## config.mk

```make
export PLATFORM = ihp-sg13g2
export DESIGN_NAME = adder_accumulator_flat
export DESIGN_NICKNAME = d
export VERILOG_FILES = /design/src/rtl/adder_accumulator_pkg.sv /design/src/rtl/adder_accumulator_if.sv /design/src/rtl/adder_accumulator_ripple_carry_adder.sv /design/src/rtl/adder_accumulator.sv /design/src/flat_wrapper.sv
export SDC_FILE = /design/constraint.sdc
export NUM_CORES = 1
export LEC_CHECK = 0
export BUFFER_PORTS_ARGS = -buffer_cell sg13g2_buf_2
export CORE_MARGIN = 20
export CORE_UTILIZATION = 40
export DETAILED_ROUTE_END_ITERATION = 16
export GPL_TIMING_DRIVEN = 0
export PLACE_DENSITY = 0.65
export SYNTH_ARGS = -nofsm -noshare
export SYNTH_HDL_FRONTEND = slang
export SYNTH_HIERARCHICAL = 1
export SYNTH_SLANG_ARGS = --single-unit
```

## constraint.sdc

```tcl
create_clock -name clk -period 1.9 [get_ports clk]
set_input_delay 0.285 -clock clk [delete_from_list [all_inputs] [get_ports clk]]
set_output_delay 0.285 -clock clk [all_outputs]
set_load 0.005 [all_outputs]
```

## src/rtl/adder_accumulator_pkg.sv

```systemverilog
// adder_accumulator_pkg: shared state encoding and default widths for the accumulator slice
package adder_accumulator_pkg;
  localparam int DEF_WIDTH = 32;
  localparam int DEF_COUNT_W = 8;
  typedef logic [1:0] state_t;
  localparam state_t IDLE = 2'd0;
  localparam state_t ACCUM = 2'd1;
  localparam state_t DONE = 2'd2;
endpackage

```

## src/rtl/adder_accumulator_if.sv

```systemverilog
// adder_accumulator_if: start command, operand stream and result signals of the accumulator
interface adder_accumulator_if import adder_accumulator_pkg::*; #(
  parameter int WIDTH = DEF_WIDTH,
  parameter int COUNT_W = DEF_COUNT_W
);
  logic start;
  logic [COUNT_W-1:0] length;
  logic [WIDTH-1:0] operand;
  logic operand_valid;
  logic operand_ready;
  logic [WIDTH-1:0] sum;
  logic overflow;
  logic busy;
  logic done;
  modport master (output start, length, operand, operand_valid, input operand_ready, sum, overflow, busy, done);
  modport slave (input start, length, operand, operand_valid, output operand_ready, sum, overflow, busy, done);
endinterface

```

## src/rtl/adder_accumulator_ripple_carry_adder.sv

```systemverilog
// ripple_carry_adder: WIDTH-bit unsigned adder built from a chain of full adders
module ripple_carry_adder #(
  parameter int WIDTH = 32
) (
  input  logic [WIDTH-1:0] number1,
  input  logic [WIDTH-1:0] number2,
  input  logic             carry_in,
  output logic [WIDTH-1:0] result,
  output logic             carry_out
);
  logic [WIDTH:0] c;
  assign c[0] = carry_in;
  assign carry_out = c[WIDTH];
  for (genvar i = 0; i < WIDTH; i++) begin : g_fa
    assign result[i] = number1[i] ^ number2[i] ^ c[i];
    assign c[i+1] = (number1[i] & number2[i]) | (c[i] & (number1[i] ^ number2[i]));
  end
endmodule

```

## src/rtl/adder_accumulator.sv

```systemverilog
// adder_accumulator: sums a counted operand stream through the ripple carry adder
// Define ACC_SATURATE_EN to clamp the sum at all ones on carry-out instead of wrapping.
module adder_accumulator import adder_accumulator_pkg::*; #(
  parameter int WIDTH = DEF_WIDTH,
  parameter int COUNT_W = DEF_COUNT_W
) (
  input logic clk,
  input logic rst,
  adder_accumulator_if.slave bus
);
  state_t state;
  logic [COUNT_W-1:0] remaining;
  logic [WIDTH-1:0] acc, result, acc_next;
  logic ovf, carry, beat;
  ripple_carry_adder #(.WIDTH(WIDTH)) u_adder (
    .number1(acc),
    .number2(bus.operand),
    .carry_in(1'b0),
    .result(result),
    .carry_out(carry)
  );
`ifdef ACC_SATURATE_EN
  // once saturated, any further non-zero operand carries out again, so all ones sticks
  assign acc_next = carry ? '1 : result;
`else
  assign acc_next = result;
`endif
  assign beat = state == ACCUM && bus.operand_valid;
  assign bus.operand_ready = state == ACCUM;
  assign bus.busy = state != IDLE;
  assign bus.done = state == DONE;
  assign bus.sum = acc;
  assign bus.overflow = ovf;
  always_ff @(posedge clk) begin
    if (rst) begin
      state <= IDLE;
      acc <= '0;
      ovf <= 1'b0;
      remaining <= '0;
    end else if (state == IDLE && bus.start) begin
      acc <= '0;
      ovf <= 1'b0;
      remaining <= bus.length;
      state <= bus.length != '0 ? ACCUM : DONE;
    end else if (beat) begin
      acc <= acc_next;
      ovf <= ovf | carry;
      remaining <= remaining - COUNT_W'(1);
      if (remaining == COUNT_W'(1)) state <= DONE;
    end else if (state == DONE) begin
      state <= IDLE;
    end
  end
endmodule

```

## src/flat_wrapper.sv

```systemverilog
// flat-port wrapper written by rule: the top's interface ports become plain ports
module adder_accumulator_flat import adder_accumulator_pkg::*;
#(
  parameter int WIDTH = DEF_WIDTH,
  parameter int COUNT_W = DEF_COUNT_W
)
  (clk, rst, bus_start, bus_length, bus_operand, bus_operand_valid, bus_operand_ready, bus_sum, bus_overflow, bus_busy, bus_done);
  adder_accumulator_if #(.WIDTH(WIDTH), .COUNT_W(COUNT_W)) bus_i ();
  input logic clk;
  input logic rst;
  input wire logic [$bits(bus_i.start)-1:0] bus_start;
  input wire logic [$bits(bus_i.length)-1:0] bus_length;
  input wire logic [$bits(bus_i.operand)-1:0] bus_operand;
  input wire logic [$bits(bus_i.operand_valid)-1:0] bus_operand_valid;
  output wire logic [$bits(bus_i.operand_ready)-1:0] bus_operand_ready;
  output wire logic [$bits(bus_i.sum)-1:0] bus_sum;
  output wire logic [$bits(bus_i.overflow)-1:0] bus_overflow;
  output wire logic [$bits(bus_i.busy)-1:0] bus_busy;
  output wire logic [$bits(bus_i.done)-1:0] bus_done;
  assign bus_i.start = bus_start;
  assign bus_i.length = bus_length;
  assign bus_i.operand = bus_operand;
  assign bus_i.operand_valid = bus_operand_valid;
  assign bus_operand_ready = bus_i.operand_ready;
  assign bus_sum = bus_i.sum;
  assign bus_overflow = bus_i.overflow;
  assign bus_busy = bus_i.busy;
  assign bus_done = bus_i.done;
  adder_accumulator #(.WIDTH(WIDTH), .COUNT_W(COUNT_W)) u_core (.clk(clk), .rst(rst), .bus(bus_i));
endmodule
```

==> results.toml, run 1 <==
[run_status]
status = "finished with violations"
violations = "setup timing"

[die]
ios = 80
die_w_um = 173
fp.dieH_um = 173
design.core.area_um2 = 17000
initial_core_util_pct = 41.6
nWellTaps = 0
num_rows = 34
die-area_um2 = 29900

[timing]
max_freq_mhz = 486
period_share_pct = 108
drv_fanout = 0
slew_headroom_pct = 89.2
hold_viol_final = 0
rsz0062_at_grt = "yes"
drv_slew = 0
clock_skew_ps = 9.90
finalSetupViolCount = 7
finalCriticalPeriod_ps = 2060
setup_slack_ps = -159
worstMarginPinSlew_ps = 271

[grt]
grt_pass1_wl_um = 25800
grt_max_degree = 9
grt_usage_pct = 7.27
grt_overflow = 0
antenna_found_initial = 0
grt_pass1_vias = 4206

[yosys]
ys_seq_area_share_pct = 29.8
synth_comb_area_leader = "simple AND/OR/NAND/NOR gates"
synth-seq-cells = 43
synth_top_cells_by_count = "99 x nand2_1, 65 x a21oi_1, 48 x o21ai_1"
synth_area_leaders = "dfrbpq_1 30%, nand2_1 10%, xnor2_1 8.4%"
syn-cell-area_um2 = 7080
yosysMostFrequentCell = "nand2_1"
yosys_warnings = 5
synthDistinctLibCells = 37
ys_dominant_reg_cell = "dfrbpq_1"
synth-xor-area-share_pct = 12.9
synth.top_cell.area_share_pct = 29.8
synthMuxAreaShare_pct = 0.256
netlist_instances = 564
synthSimpleGateAreaFrac_pct = 28.8
yosys.area.top_type = "dfrbpq_1"
synth_compound_area_share_pct = 20.9
syn_avg_cell_area_um2 = 12.5

[worst_setup_path]
r2r_end = "u_core/bus.sum[20]"
cp_data_arrival_time_ps = 2160
required_ps = 2000
endpoint_kind = "flop"
rr_worst_depth = 16
worst-setup-path-type = "flop to flop"
r2r-start = "u_core/bus.sum[0]"
r2r_slack_ps = -160
start_kind = "flop"
critPathMaxFanout = 3

[clock_network]
ctsRootBufferMaster = "buf_4"
tritoncts = "built"
hold_buffers = 0
clockBufferDepth = 2
clock_latency_ps = 230
h-tree-depth = 3
cts_buffers = 9
clk_pin_slew_ps = 50
cts.sink_count = 43

[finish]
num-fill-cells = 1050
nets = 810
finalNonFillerCells = 769
syn_to_final_growth_pct = 26.5
layout-drive-gt1-share_pct = 20.7
post-route-util_pct = 52.6
num_antenna_cells = 0

[power]
pwr-share-seq_pct = 61.5
power_density_nw_per_um2 = 235
power_w = 0.00211
p_sw_w = 0.000483
swShare_pct = 22.9
ir_drop_mv = 4.15
p_clk_share_pct = 19.3
p_comb_share_pct = 19.2
p_leak_nw = 540
p_int_w = 0.00162

[drt]
drtPass1Iterations = 4
vias = 4378
wl_per_cell_um = 21.6
antenna_left = 0
vias_per_cell = 5.69
drt_wl_total_um = 16600
drtIter0Drc = 248
drc = 0

[min_path]
hold_depth = 2
worstHoldStart = "rst"
holdPathEnd = "u_core/remaining[4]"
holdCritPathClass = "primary input to flop"

[placed_design]
portBuffers = 72
place_hpwl_um = 12600
dp_cells = 702
place_congestion = 0.524

[job]
cap_violations = 0
-- stage by stage --
step	hold slack [ps]	setup TNS, ps	worst slack [ps]	area [um2]
CTS	200	-444	-86.2	8710
global placement	288	-3240	-394	8060
finish	217	-577	-159	8950
floorplan	269	0	45.8	7400
detailed placement	301	-3980	-439	8210
global route	194	-2620	-299	8950
-- cell families after synthesis --
group | Yosys count
DFF | 43
xor gates and xnor gates | 63
buffers and inverters | 68
AOI/OAI and AO/OA | 148
other | 2
muxes | 1
and+or+nand+nor | 239
-- per-layer routing --
layer   vias to the layer above  GRT usage [%]  wire (um)
Metal1                     2313              -          -
Metal2                     1964           18.2       8830
Metal3                      101           11.6       7280
Metal4                        0         0.0749        535
Metal5                        -              0          0
-- power by group through the flow --
stage	registers (W)	clock network (W)	logic, W
2_1_floorplan	0.00130	0	0.000247
3_3_place_gp	0.00131	0	0.000351
3_5_place_dp	0.00131	0	0.000371
4_1_cts	0.00129	0.000429	0.000389
5_1_grt	0.00130	0.000468	0.000449
6_report	0.00130	0.000407	0.000404
-- cell usage in the layout, fill, tap and decap left out, drive strengths merged, types with 4 or more instances in the layout --
master  count
buf       188
nand2     100
a21oi      66
o21ai      48
tiehi      43
dfrbpq     43
xnor2      41
inv        40
nor2       38
nor3       23
xor2       22
nand3      21
nand4      14
a21o       13
a221oi     12
a22oi       9
or2         8
nor4        8
nor2b       7
and2        6
nand2b      5
tielo       4
and3        4
-- flip-flops by register name, indices dropped and copies added, names as in the netlist --
name / count
u_core/bus.overflow: 1
u_core/remaining: 8
u_core/bus.sum: 32
u_core/state: 2
-- worst max-delay path: stages (launching register included) --
cell      delay (ps)
dfrbpq_2         200
nor2_1            60
nor2_1            40
a221oi_1         190
nor3_2           100
buf_2            100
buf_1             80
a221oi_1         170
buf_2            130
o21ai_1           80
a221oi_1         190
or2_1            160
o21ai_1           80
o21ai_1           70
xnor2_1          120
nand2_1           90
a21oi_2           70
-- what timing repair did --
action | in CTS | in global routing
resized for setup | 34 | 21
pin swaps | 32 | 29
cloned | 0 | 0
setup buffers | 37 | 25
endpoints found under the setup margin | 15 | 16
-- how the worst max path moves through the flow --
stage                               end  cells past startpoint  slack (ps)         startpoint
global placement    u_core/bus.overflow                     15        -390     bus_operand[0]
CTS                  u_core/bus.sum[30]                     16         -90  u_core/bus.sum[0]
detailed placement  u_core/bus.overflow                     15        -440     bus_operand[1]
global route         u_core/bus.sum[20]                     16        -300  u_core/bus.sum[0]
finish               u_core/bus.sum[20]                     16        -160  u_core/bus.sum[0]
floorplan            u_core/bus.sum[26]                     16          50     bus_operand[9]
-- cell type report --
cell class / instances / area (um2) / area share (%)
inverters: 35 / 192 / 2.15
repair buffers: 152 / 1290 / 14.5
flip-flops and latches: 43 / 2140 / 23.9
plain buffers: 27 / 249 / 2.78
clock buffers: 9 / 131 / 1.46
multi-input cells: 451 / 4580 / 51.2
tie cells: 47 / 341 / 3.81
clock inverters: 5 / 27.2 / 0.304
(Power assumes the default switching activity.)
==> run 2: changes to the inputs <==
Settings changed: GPL_TIMING_DRIVEN 0 to unset.
==> run 2 against run 1 <==
  * Largest cell class unchanged
  * First-iteration DRC count shrank 40%
  * Die area unchanged
  * Global-route usage shrank 0.22 points
  * Non-clock buffer count increased by 34
  * Clock power is 1% lower
  * Via count is 0.80% higher
  * Power fell by 0.32%
  * Fmax grew 7.4%
  * Flip-flop and latch count unchanged
  * Clock-buffer cell count did not move
  * The run still ends with setup timing unresolved
  * Setup slack gained 140 ps
  * Utilization grew 0.52 points
==> results.toml, run 2 (same netlist as run 1, synthesis figures left out) <==
[power]
power_density_nw_per_um2 = 232
power_w = 0.00210
p_leak_nw = 527
ir_drop_mv = 5.79

[worst_setup_path]
crit_start = "u_core/bus.sum[1]"
r2r_end = "u_core/bus.sum[30]"
endpoint_kind = "flop"
r2r-start = "u_core/bus.sum[1]"
r2r_slack_ps = -20
worst-setup-path-type = "flop to flop"
start_kind = "flop"
required_ps = 2000
critPathMaxFanout = 5
rr_worst_depth = 15
cp_data_arrival_time_ps = 2020

[min_path]
hold_depth = 2
holdCritPathClass = "primary input to flop"
worstHoldStart = "rst"
holdPathEnd = "u_core/remaining[4]"

[finish]
layout-drive-gt1-share_pct = 16.2
final_common_cell = "buf_1"
layout_common_cells = "126 x buf_1, 97 x nand2_1, 86 x buf_2"
largest_register_ffs = 32
syn_to_final_growth_pct = 27.7
nets = 844
num-fill-cells = 1070
num_antenna_cells = 0
finalNonFillerCells = 803

[die]
initial_core_util_pct = 41.6
die_w_um = 173
ios = 80
die-area_um2 = 29900
nWellTaps = 0
fp.dieH_um = 173
num_rows = 34
design.core.area_um2 = 17000

[clock_network]
hold_buffers = 0
h-tree-depth = 3
clk_pin_slew_ps = 50
clockBufferDepth = 2
ctsRootBufferMaster = "buf_4"
cts_buffers = 9
cts.sink_count = 43
clock_latency_ps = 230
tritoncts = "built"

[drt]
wl_per_cell_um = 19.9
drc = 0
drtIter0Drc = 148
antenna_left = 0
vias_per_cell = 5.50
drtPass1Iterations = 4
vias = 4413
drt_wl_total_um = 16000

[placed_design]
place_congestion = 0.528
portBuffers = 79
dp_cells = 769
place_hpwl_um = 12800

[timing]
clock_skew_ps = 6.37
setup_slack_ps = -17.1
drv_fanout = 0
finalSetupViolCount = 1
finalCriticalPeriod_ps = 1920
rsz0062_at_grt = "yes"
slew_headroom_pct = 88.7
hold_viol_final = 0
drv_slew = 0
period_share_pct = 101
max_freq_mhz = 522
worstMarginPinSlew_ps = 284

[grt]
grt_pass1_vias = 4306
grt_max_degree = 9
antenna_found_initial = 0
grt_usage_pct = 7.05
grt_overflow = 0
grt_pass1_wl_um = 25400

[job]
cap_violations = 0

[run_status]
violations = "setup timing"
status = "finished with violations"
==> run 2: changes by cell type in the layout (fill, tap and decap cells not counted), moves of 3 or more <==
cell / previous run / this run
buf_1: 83 / 126
a21oi_1: 51 / 60
a21oi_2: 15 / 6
dfrbpq_1: 27 / 33
dfrbpq_2: 16 / 10
buf_2: 90 / 86
buf_8: 4 / 0
nand2_1: 94 / 97
nand2_2: 6 / 3
==> run 2: layout make-up <==
type,count,area (um2),share of cell area (%)
flip-flops and latches,43,2120,23.5
tie cells,47,341,3.77
inverters,35,191,2.11
repair buffers,213,1710,18.9
clock buffers,9,131,1.45
multi-input cells,451,4510,49.9
clock inverters,5,27.2,0.301
==> run 2: layer usage <==
layer,track usage [%],vias up,wire length [um]
Metal1,-,2395,-
Metal2,17.5,1930,8510
Metal3,11.4,88,7090
Metal4,0,0,385
Metal5,0,-,0
==> run 2: worst max-delay path by stage <==
stage / end / slack [ps] / cells past startpoint
after CTS: u_core/bus.sum[30] / 2 / 15
after global routing: u_core/bus.sum[30] / -180 / 15
final: u_core/bus.sum[30] / -20 / 15
after detailed placement: u_core/bus.sum[26] / -180 / 15
after floorplan: u_core/bus.sum[26] / 50 / 16
after global placement: u_core/bus.sum[26] / -170 / 14
==> run 2: timing repair <==
item / CTS / global route
endpoints found under the setup margin: 4 / 14
gates resized for setup: 7 / 18
setup buffers: 3 / 17
pin swaps: 8 / 35
==> run 2: worst max-delay path, cell delays in order, from the launching register on <==
cell	delay [ps]
dfrbpq_2	210
nor2_2	70
nor2_1	50
a221oi_1	210
nor3_2	100
a221oi_1	170
buf_2	140
o21ai_1	80
and3_2	110
o21ai_1	120
nand4_1	160
buf_1	120
a21oi_2	70
nand2b_1	80
nand2_1	50
a21oi_1	70
==> run 2: where the power goes <==
group,internal [W],switching [W]
clock network,0.000182,0.000218
registers,0.00127,0.0000252
logic,0.000176,0.000230
total,0.00163,0.000474
==> run 2: stage by stage <==
stage	hold WS, ps	setup WS (ps)	TNS (ps)	cell area, um2	utilization, %
final	224	-17.1	-17.1	9040	53.1
after global routing	200	-183	-1250	9040	53.1
after CTS	205	1.53	0	8850	52.0
after detailed placement	302	-182	-1570	8650	50.8
after global placement	304	-170	-970	8650	50.8
after floorplan	269	45.8	0	7400	-
==> run 3: changes to the inputs <==
Settings changed: PLACE_DENSITY 0.65 to 0.63.
Clock period 1.9 ns to 2.2 ns, I/O delays scaled along.
==> run 3 against run 2 <==
  * The flow now finishes without violations
  * Register-to-register slack gained 170 ps
  * Non-clock buffer count shrank 93
  * Flip-flop and latch count stayed put
  * Critical endpoint is now u_core/bus.overflow
  * Largest cell class unchanged
  * Highest routed layer unchanged
==> results.toml, run 3 (same netlist as run 1, synthesis figures left out) <==
[timing]
finalSetupViolCount = 0
setup_slack_ps = 154
drv_slew = 0
max_freq_mhz = 489
clock_skew_ps = 5.15
hold_viol_final = 0
drv_fanout = 0
period_share_pct = 93.0
slew_headroom_pct = 90.3
worstMarginPinSlew_ps = 244
final.setup.tns_ps = 0
finalCriticalPeriod_ps = 2050

[die]
design.core.area_um2 = 17000
die_w_um = 173
die-area_um2 = 29900
ios = 80
num_rows = 34
fp.dieH_um = 173
initial_core_util_pct = 41.6
nWellTaps = 0

[worst_setup_path]
endpoint_kind = "flop"
start_kind = "flop"
cp_data_arrival_time_ps = 2160
critPathMaxFanout = 8
required_ps = 2320
worst-setup-path-type = "flop to flop"

[finish]
nets = 751
layout_common_cells = "99 x nand2_1, 81 x buf_2, 64 x a21oi_1"
design_area_um2 = 8280
syn_to_final_growth_pct = 16.9
largest_register_ffs = 32
layout-drive-gt1-share_pct = 14.5
final_common_cell = "nand2_1"
num_antenna_cells = 0

[run_status]
status = "finished clean"

[drt]
drtIter0Drc = 248
drc = 0
dr_wl_metal3_um = 6790
drt_wl_total_um = 15200
antenna_left = 0
routed.top_layer = "Metal4"
wl_per_cell_um = 21.4
vias = 4088
drt-metal2-wl_um = 8080
wl_metal4_um = 351
drtPass1Iterations = 5
vias_per_cell = 5.76

[min_path]
holdCritPathClass = "primary input to flop"

[power]
pwr-share-seq_pct = 62.8
p_comb_share_pct = 17.6
p_clk_share_pct = 19.7
ir_drop_mv = 3.80
p_sw_w = 0.000401
p_int_w = 0.00138
p_leak_nw = 573
power_density_nw_per_um2 = 215
power_w = 0.00178
swShare_pct = 22.5

[grt]
grt_usage_pct = 7.02
grt_pass1_vias = 4125
grt_overflow = 0
antenna_found_initial = 0
grt_pass1_wl_um = 25300
grt_max_degree = 9

[clock_network]
cts.sink_count = 43
ctsRootBufferMaster = "buf_4"
cts_buffers = 9
h-tree-depth = 3
clk_pin_slew_ps = 50
clockBufferDepth = 2
hold_buffers = 0
tritoncts = "built"
clock_latency_ps = 230

[placed_design]
place_congestion = 0.533
place_area_um2 = 8080
preCtsSetupSlack_ps = -56.2
place_hpwl_um = 12400
portBuffers = 79

[job]
cap_violations = 0
## run 3: cell count changes in the layout (fill, tap and decap cells not counted), sizes merged
cell  delta
buf     -93
## run 3: what timing repair did
item                                    4_1_cts  5_1_grt
gates resized for setup                       0        4
setup buffers                                 0        3
endpoints found under the setup margin        0        9
## run 3: worst paths after layout
path / from / endpoint / slack [ps] / cells past startpoint
setup / recovery: u_core/bus.sum[9] / u_core/bus.overflow / 150 / 14
hold / removal: rst / u_core/state[0] / 260 / 2
setup reg to reg: u_core/bus.sum[9] / u_core/bus.overflow / 150 / 14
hold reg to reg: u_core/bus.overflow / u_core/bus.overflow / 300 / 2
## run 3: metrics by stage
| step | hold WS, ps | instances | utilization [%] |
|---|---|---|---|
| after floorplan | 269 | 609 | - |
| after global placement | 310 | 693 | 47.4 |
| after detailed placement | 303 | 693 | 47.4 |
| after CTS | 249 | 707 | 48.4 |
| after global routing | 250 | 710 | 48.6 |
| final | 263 | 710 | 48.6 |
## run 3: final cells by class
cell class,instances,area (um2)
Sequential cell,43,2110
Clock buffer,9,131
Inverter,35,191
Clock inverter,5,27.2
Multi-Input combinational cell,451,4460
Tie cell,47,341
Fill cell,1071,8750
Timing Repair Buffer,120,1020
## run 3: worst max-delay path, cell delays in order, from the launching register on
cell and delay (ps):
dfrbpq_1 260, a21oi_2 90, o21ai_1 100, o21ai_1 180
nand4_1 140, a221oi_1 130, buf_2 140, o21ai_1 100
and3_2 130, o21ai_1 120, nand4_1 170, a221oi_1 200
nor3_1 80, a21oi_1 70, nor2_1 40
## run 3: power groups by stage
stage / Combinational [W] / Clock (W) / Sequential [W]
final: 0.000313 / 0.000350 / 0.00112
after global routing: 0.000354 / 0.000394 / 0.00112
after floorplan: 0.000214 / 0 / 0.00113
after detailed placement: 0.000308 / 0 / 0.00113
after CTS: 0.000310 / 0.000370 / 0.00112
after global placement: 0.000301 / 0 / 0.00113
## run 3: routing by layer
| metal | global-route usage (%) | vias to the layer above |
|---|---|---|
| Metal4 | 0 | 0 |
| Metal1 | - | 2195 |
| Metal2 | 17.7 | 1799 |
| Metal5 | 0 | - |
| Metal3 | 11.1 | 94 |
